`config.mk`:
```
export PLATFORM = asap7
export DESIGN_NAME = accumulator_16bit_flat
export DESIGN_NICKNAME = d
export VERILOG_FILES = /design/src/rtl/accumulator_16bit_if.sv /design/src/rtl/accumulator_16bit.sv /design/src/flat_wrapper.sv
export SDC_FILE = /design/constraint.sdc
export NUM_CORES = 1
export LEC_CHECK = 0
export BUFFER_PORTS_ARGS = -buffer_cell BUFx4_ASAP7_75t_R
export CORE_MARGIN = 1.2
export CORE_UTILIZATION = 58
export CORNER = TC
export CTS_BUF_LIST = BUFx4_ASAP7_75t_R
export DETAILED_ROUTE_END_ITERATION = 8
export PLACE_DENSITY = 0.93
export SETUP_SLACK_MARGIN = 15.0
export SLEW_MARGIN = 20
export SYNTH_ARGS = -nofsm -noshare
export SYNTH_HDL_FRONTEND = slang
export SYNTH_SLANG_ARGS = --single-unit
```
`constraint.sdc`:
```
# times in ps, capacitances in fF
create_clock -name clk -period 880 [get_ports clk]
set_clock_uncertainty 15 [all_clocks]
set_input_delay 44 -clock clk [delete_from_list [all_inputs] [get_ports clk]]
set_output_delay 44 -clock clk [all_outputs]
set_load 1 [all_outputs]
```
`src/rtl/accumulator_16bit_if.sv`:
```
// Sample-in / block-result-out bundle for accumulator_16bit.
// The slave modport is the accumulator side; master is the sample source and consumer.
interface accumulator_16bit_if;
    logic        clear;
    logic [15:0] data_in;
    logic        data_valid;
    logic        busy;
    logic [15:0] result;
    logic        result_valid;
    logic        overflow_flag;
    logic [7:0]  sample_count;

    modport slave (
        input  clear, data_in, data_valid,
        output busy, result, result_valid, overflow_flag, sample_count
    );

    modport master (
        output clear, data_in, data_valid,
        input  busy, result, result_valid, overflow_flag, sample_count
    );
endinterface

```
`src/rtl/accumulator_16bit.sv`:
```
// Block accumulator: sums NUM_SAMPLES unsigned 16-bit samples through a ripple-carry
// adder and publishes the total with a one-cycle strobe and a sticky carry-out flag.
module full_adder_cell (
    input  logic a_i,
    input  logic b_i,
    input  logic c_i,
    output logic s_o,
    output logic c_o
);
    assign s_o = a_i ^ b_i ^ c_i;
    assign c_o = (a_i & b_i) | (c_i & (a_i ^ b_i));
endmodule

module adder_16bit (
    input  logic [15:0] a_i,
    input  logic [15:0] b_i,
    input  logic        carry_i,
    output logic [15:0] sum_o,
    output logic        overflow_o
);
    logic [16:0] carry;

    assign carry[0]   = carry_i;
    assign overflow_o = carry[16];

    full_adder_cell u_fa [15:0] (
        .a_i (a_i),
        .b_i (b_i),
        .c_i (carry[15:0]),
        .s_o (sum_o),
        .c_o (carry[16:1])
    );
endmodule

module accumulator_16bit #(
    parameter int NUM_SAMPLES = 8
) (
    input  logic                clk,
    input  logic                n_rst,
    accumulator_16bit_if.slave  bus
);
    if (NUM_SAMPLES < 2 || NUM_SAMPLES > 255) begin : g_bad_param
        $error("accumulator_16bit: NUM_SAMPLES must be in 2..255");
    end

    localparam logic [7:0] LAST_IDX = 8'(NUM_SAMPLES - 1);

    typedef enum logic [1:0] {
        IDLE  = 2'd0,
        ACCUM = 2'd1,
        DONE  = 2'd2
    } state_e;

    state_e      state_q, state_d;
    logic [15:0] acc_q, acc_d;
    logic [7:0]  count_q, count_d;
    logic        ovf_q, ovf_d;
    logic [15:0] result_q, result_d;
    logic        oflag_q, oflag_d;

    logic [15:0] sum;
    logic        carry_out;
    logic        last_sample;

    // acc_q is held at zero outside ACCUM, so IDLE's "0 + data_in" shares this adder.
    adder_16bit u_adder (
        .a_i        (acc_q),
        .b_i        (bus.data_in),
        .carry_i    (1'b0),
        .sum_o      (sum),
        .overflow_o (carry_out)
    );

    assign last_sample = bus.data_valid && (count_q == LAST_IDX);

    always_ff @(posedge clk or negedge n_rst) begin
        if (!n_rst) begin
            state_q <= IDLE;
        end else begin
            state_q <= state_d;
        end
    end

    always_comb begin
        state_d = state_q;
        if (bus.clear) begin
            state_d = IDLE;
        end else begin
            case (state_q)
                IDLE:    if (bus.data_valid) state_d = ACCUM;
                ACCUM:   if (last_sample) state_d = DONE;
                DONE:    state_d = IDLE;
                default: state_d = IDLE;
            endcase
        end
    end

    always_comb begin
        bus.busy         = (state_q == DONE);
        bus.result_valid = (state_q == DONE);
    end

    always_comb begin
        acc_d    = acc_q;
        count_d  = count_q;
        ovf_d    = ovf_q;
        result_d = result_q;
        oflag_d  = oflag_q;
        if (bus.clear) begin
            acc_d   = '0;
            count_d = '0;
            ovf_d   = 1'b0;
        end else begin
            case (state_q)
                IDLE: begin
                    if (bus.data_valid) begin
                        acc_d   = sum;
                        count_d = 8'd1;
                        ovf_d   = 1'b0;
                    end
                end
                ACCUM: begin
                    if (bus.data_valid) begin
                        acc_d   = sum;
                        count_d = count_q + 8'd1;
                        ovf_d   = ovf_q | carry_out;
                    end
                    // Publish on the completing edge so DONE already shows the new total.
                    if (last_sample) begin
                        result_d = sum;
                        oflag_d  = ovf_q | carry_out;
                    end
                end
                default: begin
                    acc_d   = '0;
                    count_d = '0;
                    ovf_d   = 1'b0;
                end
            endcase
        end
    end

    always_ff @(posedge clk or negedge n_rst) begin
        if (!n_rst) begin
            acc_q    <= '0;
            count_q  <= '0;
            ovf_q    <= 1'b0;
            result_q <= '0;
            oflag_q  <= 1'b0;
        end else begin
            acc_q    <= acc_d;
            count_q  <= count_d;
            ovf_q    <= ovf_d;
            result_q <= result_d;
            oflag_q  <= oflag_d;
        end
    end

    assign bus.result        = result_q;
    assign bus.overflow_flag = oflag_q;
    assign bus.sample_count  = count_q;

`ifndef SYNTHESIS
    always @(posedge clk) begin
        if (n_rst && bus.data_valid) begin
            assert (!$isunknown(bus.data_in))
                else $error("accumulator_16bit: data_in has X/Z while data_valid=1");
        end
    end
`endif
endmodule

```
`src/flat_wrapper.sv`:
```
// flat-port wrapper written by rule: the top's interface ports become plain ports
module accumulator_16bit_flat 
#(
    parameter int NUM_SAMPLES = 8
)
  (clk, n_rst, bus_clear, bus_data_in, bus_data_valid, bus_busy, bus_result, bus_result_valid, bus_overflow_flag, bus_sample_count);
  accumulator_16bit_if bus_i ();
  input  logic clk;
  input  logic n_rst;
  input wire logic [$bits(bus_i.clear)-1:0] bus_clear;
  input wire logic [$bits(bus_i.data_in)-1:0] bus_data_in;
  input wire logic [$bits(bus_i.data_valid)-1:0] bus_data_valid;
  output wire logic [$bits(bus_i.busy)-1:0] bus_busy;
  output wire logic [$bits(bus_i.result)-1:0] bus_result;
  output wire logic [$bits(bus_i.result_valid)-1:0] bus_result_valid;
  output wire logic [$bits(bus_i.overflow_flag)-1:0] bus_overflow_flag;
  output wire logic [$bits(bus_i.sample_count)-1:0] bus_sample_count;
  assign bus_i.clear = bus_clear;
  assign bus_i.data_in = bus_data_in;
  assign bus_i.data_valid = bus_data_valid;
  assign bus_busy = bus_i.busy;
  assign bus_result = bus_i.result;
  assign bus_result_valid = bus_i.result_valid;
  assign bus_overflow_flag = bus_i.overflow_flag;
  assign bus_sample_count = bus_i.sample_count;
  accumulator_16bit #(.NUM_SAMPLES(NUM_SAMPLES)) u_core (.clk(clk), .n_rst(n_rst), .bus(bus_i));
endmodule
```
==> reports/qor.txt <==
Synth warnings: 1
Worst-Margin Slew: 236 ps
kind of end point of the critical path: flop
post-route ant nets: 0
Crit Path Category: flop to flop
largest net degree at the start of global routing: 45
# diodes: 0
register area share after synthesis: 47.8%
DP Worst Slack: 80.1 ps
Synth Register Bits: 44
WL final: 615 um
ranking of synthesized cells by area: DFFASRHQNx1 (48%), FAx1 (8.2%), INVx1 (7.1%)
vias in the first global route: 2279
LEAKAGE: 32.9 nW
Setup violations, final: 0
Initial Utilization: 60.2%
outcome: complete, no violations
final worst path period share: 90.6%
post-synth top area cell: DFFASRHQNx1
H-tree levels: 2
CP startpoint kind: flop
VDD IR-drop max: 0.854 mV
layout filler cell count: 293
core area: 58.0 um^2
count leader, synth: INVx1
critical path arrival: 825 ps
total negative setup slack: 0 ps
Rel. slew slack: 26.3%
TritonCTS Buffers: 5
max-cap violations: 0
final max-slew violation count: 0
Slowest-stage cell, CP: DFFASRHQNx1
# IOs: 47
area delta synth->final: 23.1%
I/O Buffers: 46
Cell Pwr Density: 2680 nW/um^2
Overall Global Routing Usage: 7.88%
share of layout cells above drive strength 1: 29.8%
Req. time, crit path: 908 ps
Final Hold Vio Count: 0
clock buffer depth: 2
Mapped Cells: 230
Die ar.: 103 um^2
worst skew pair latency: 57 ps
first-pass GRT wire length: 1.03 mm
Routability Congestion: 0.565
synthesized area per cell: 0.152 um^2
Root Driver: BUFx4
total grt overflow: 0
Detailed Place HPWL: 463 um
Iteration-0 DRC Markers: 73
Synth cell types: 28
Worst-path clk slew: 25 ps
Min-Delay Path Class: input port to flop
wire length per cell: 1.64 um
Synth top area share: 47.8%
ys flop type: DFFASRHQNx1
die extent in x: 10.2 um
CTS tree: built
Max FO, Critical Path: 4
synth cell count leaders: INVx1 (57), DFFASRHQNx1 (44), OA21x2 (23), AOI21x1 (17), OAI22x1 (15)
RSZ-0062 raised after global routing: no
DRC: 0
chip height: 10.2 um
Post-Syn Area: 34.9 um^2
asr flop ratio synth: 100%
detailed-route via count: 2371
row cnt: 28
# resized after CTS: 0
fmax: 1.25 GHz
drt first pass iters: 4
Storage cell area: 16.7 um^2
min cycle time layout: 797 ps
CP max stage delay: 75 ps
CTS Sinks: 44
worst setup margin: 83.1 ps
fin nets: 352
area of the multi-input gates: 14.5 um^2
Vias/cell: 6.32
metrics by stage:
step | hold slack (ps) | total power, W | cell area, um^2 | cells | util (%)
after floorplan | 7.84 | 0.0000778 | 36.8 | 273 | -
after global placement | 40.5 | 0.0000835 | 42.0 | 365 | 72.5
after detailed placement | 42.2 | 0.0000841 | 42.0 | 365 | 72.5
after CTS | 2.16 | 0.000115 | 42.9 | 374 | 73.9
after global routing | 7.82 | 0.000119 | 42.9 | 375 | 74.0
final | 10.6 | 0.000115 | 42.9 | 375 | 74.0
registers in the layout, indices dropped and copies added (netlist names):
| name | flops |
|---|---|
| u_core.acc_q | 16 |
| u_core.bus.result | 16 |
| u_core.bus.sample_count | 8 |
| u_core.state_q | 2 |
| u_core.bus.overflow_flag | 1 |
| u_core.ovf_q | 1 |
cells by family (layout without fill, tap and decap cells):
family | Yosys count | after routing | share of synthesized area [%]
compound gates | 68 | 68 | 22.2
xor+xnor | 3 | 3 | 1.38
fa+ha+maj | 15 | 15 | 8.57
buf+inv | 69 | 115 | 10.5
other cells | 1 | 44 | 0.125
flops | 44 | 44 | 47.8
simple gates | 30 | 30 | 9.45
worst max-delay path, delay by kind of cell, from the launching register on:
family          cells  cell delay (ps)
simple gates        1               23
buf+inv            14              238
fa+ha+maj          14              333
xor+xnor            2               77
compound gates      1               18
flops               1               75
timing repair:
action,in CTS,in global routing
setup buffers,0,0
endpoints found under the setup margin,0,0
hold buffers,1,1
endpoints found under the hold margin,44,1
power by group:
part	switching [W]	internal (W)
Clock	0.0000190	0.0000131
Combinational	0.0000207	0.0000125
Sequential	0.00000317	0.0000466
Total	0.0000428	0.0000722
cell type report:
type	count	area share (%)
inverter	59	6.08
clock buffer	6	1.43
multi-input combinational	116	33.8
tap	56	3.80
clock inverter	2	0.306
sequential	44	38.9
tie	44	4.48
timing repair buffer	48	11.3
cell usage in the layout, fill, tap and decap left out, types with 6 or more instances in the layout:
cell type and instances:
AND2x2 6, BUFx4 52, OA21x2 23, TIEHIx1 44, INVx1 57, DFFASRHQNx1 44, AOI21x1 17, OAI22x1 15
AO21x1 11, FAx1 14
routing by layer:
metal  global-route usage, %  part of all wire [%]  wire [um]  vias to the layer above
M1                         -                     -          -                      841
M2                      16.8                    33        202                     1327
M3                      16.1                    51        312                      174
M4                      2.92                    12         71                       29
M5                      2.75                   4.4         27                        0
M6                         0                     0          0                        0
M7                         0                     0          0                        -
worst paths after layout:
| path | from | endpoint | slack (ps) | depth (start not counted) |
|---|---|---|---|---|
| hold reg to reg | u_core.acc_q[14] | u_core.acc_q[14] | 41 | 1 |
| min in group asynchronous | n_rst | u_core.bus.overflow_flag | 14 | 3 |
| max in group asynchronous | n_rst | u_core.acc_q[12] | 799 | 3 |
| setup reg to reg | u_core.acc_q[0] | u_core.bus.result[15] | 83 | 32 |
| hold / removal | bus_data_in[0] | u_core.acc_q[0] | 11 | 3 |
| setup / recovery | u_core.acc_q[0] | u_core.bus.result[15] | 83 | 32 |
(Power assumes the default switching activity.)
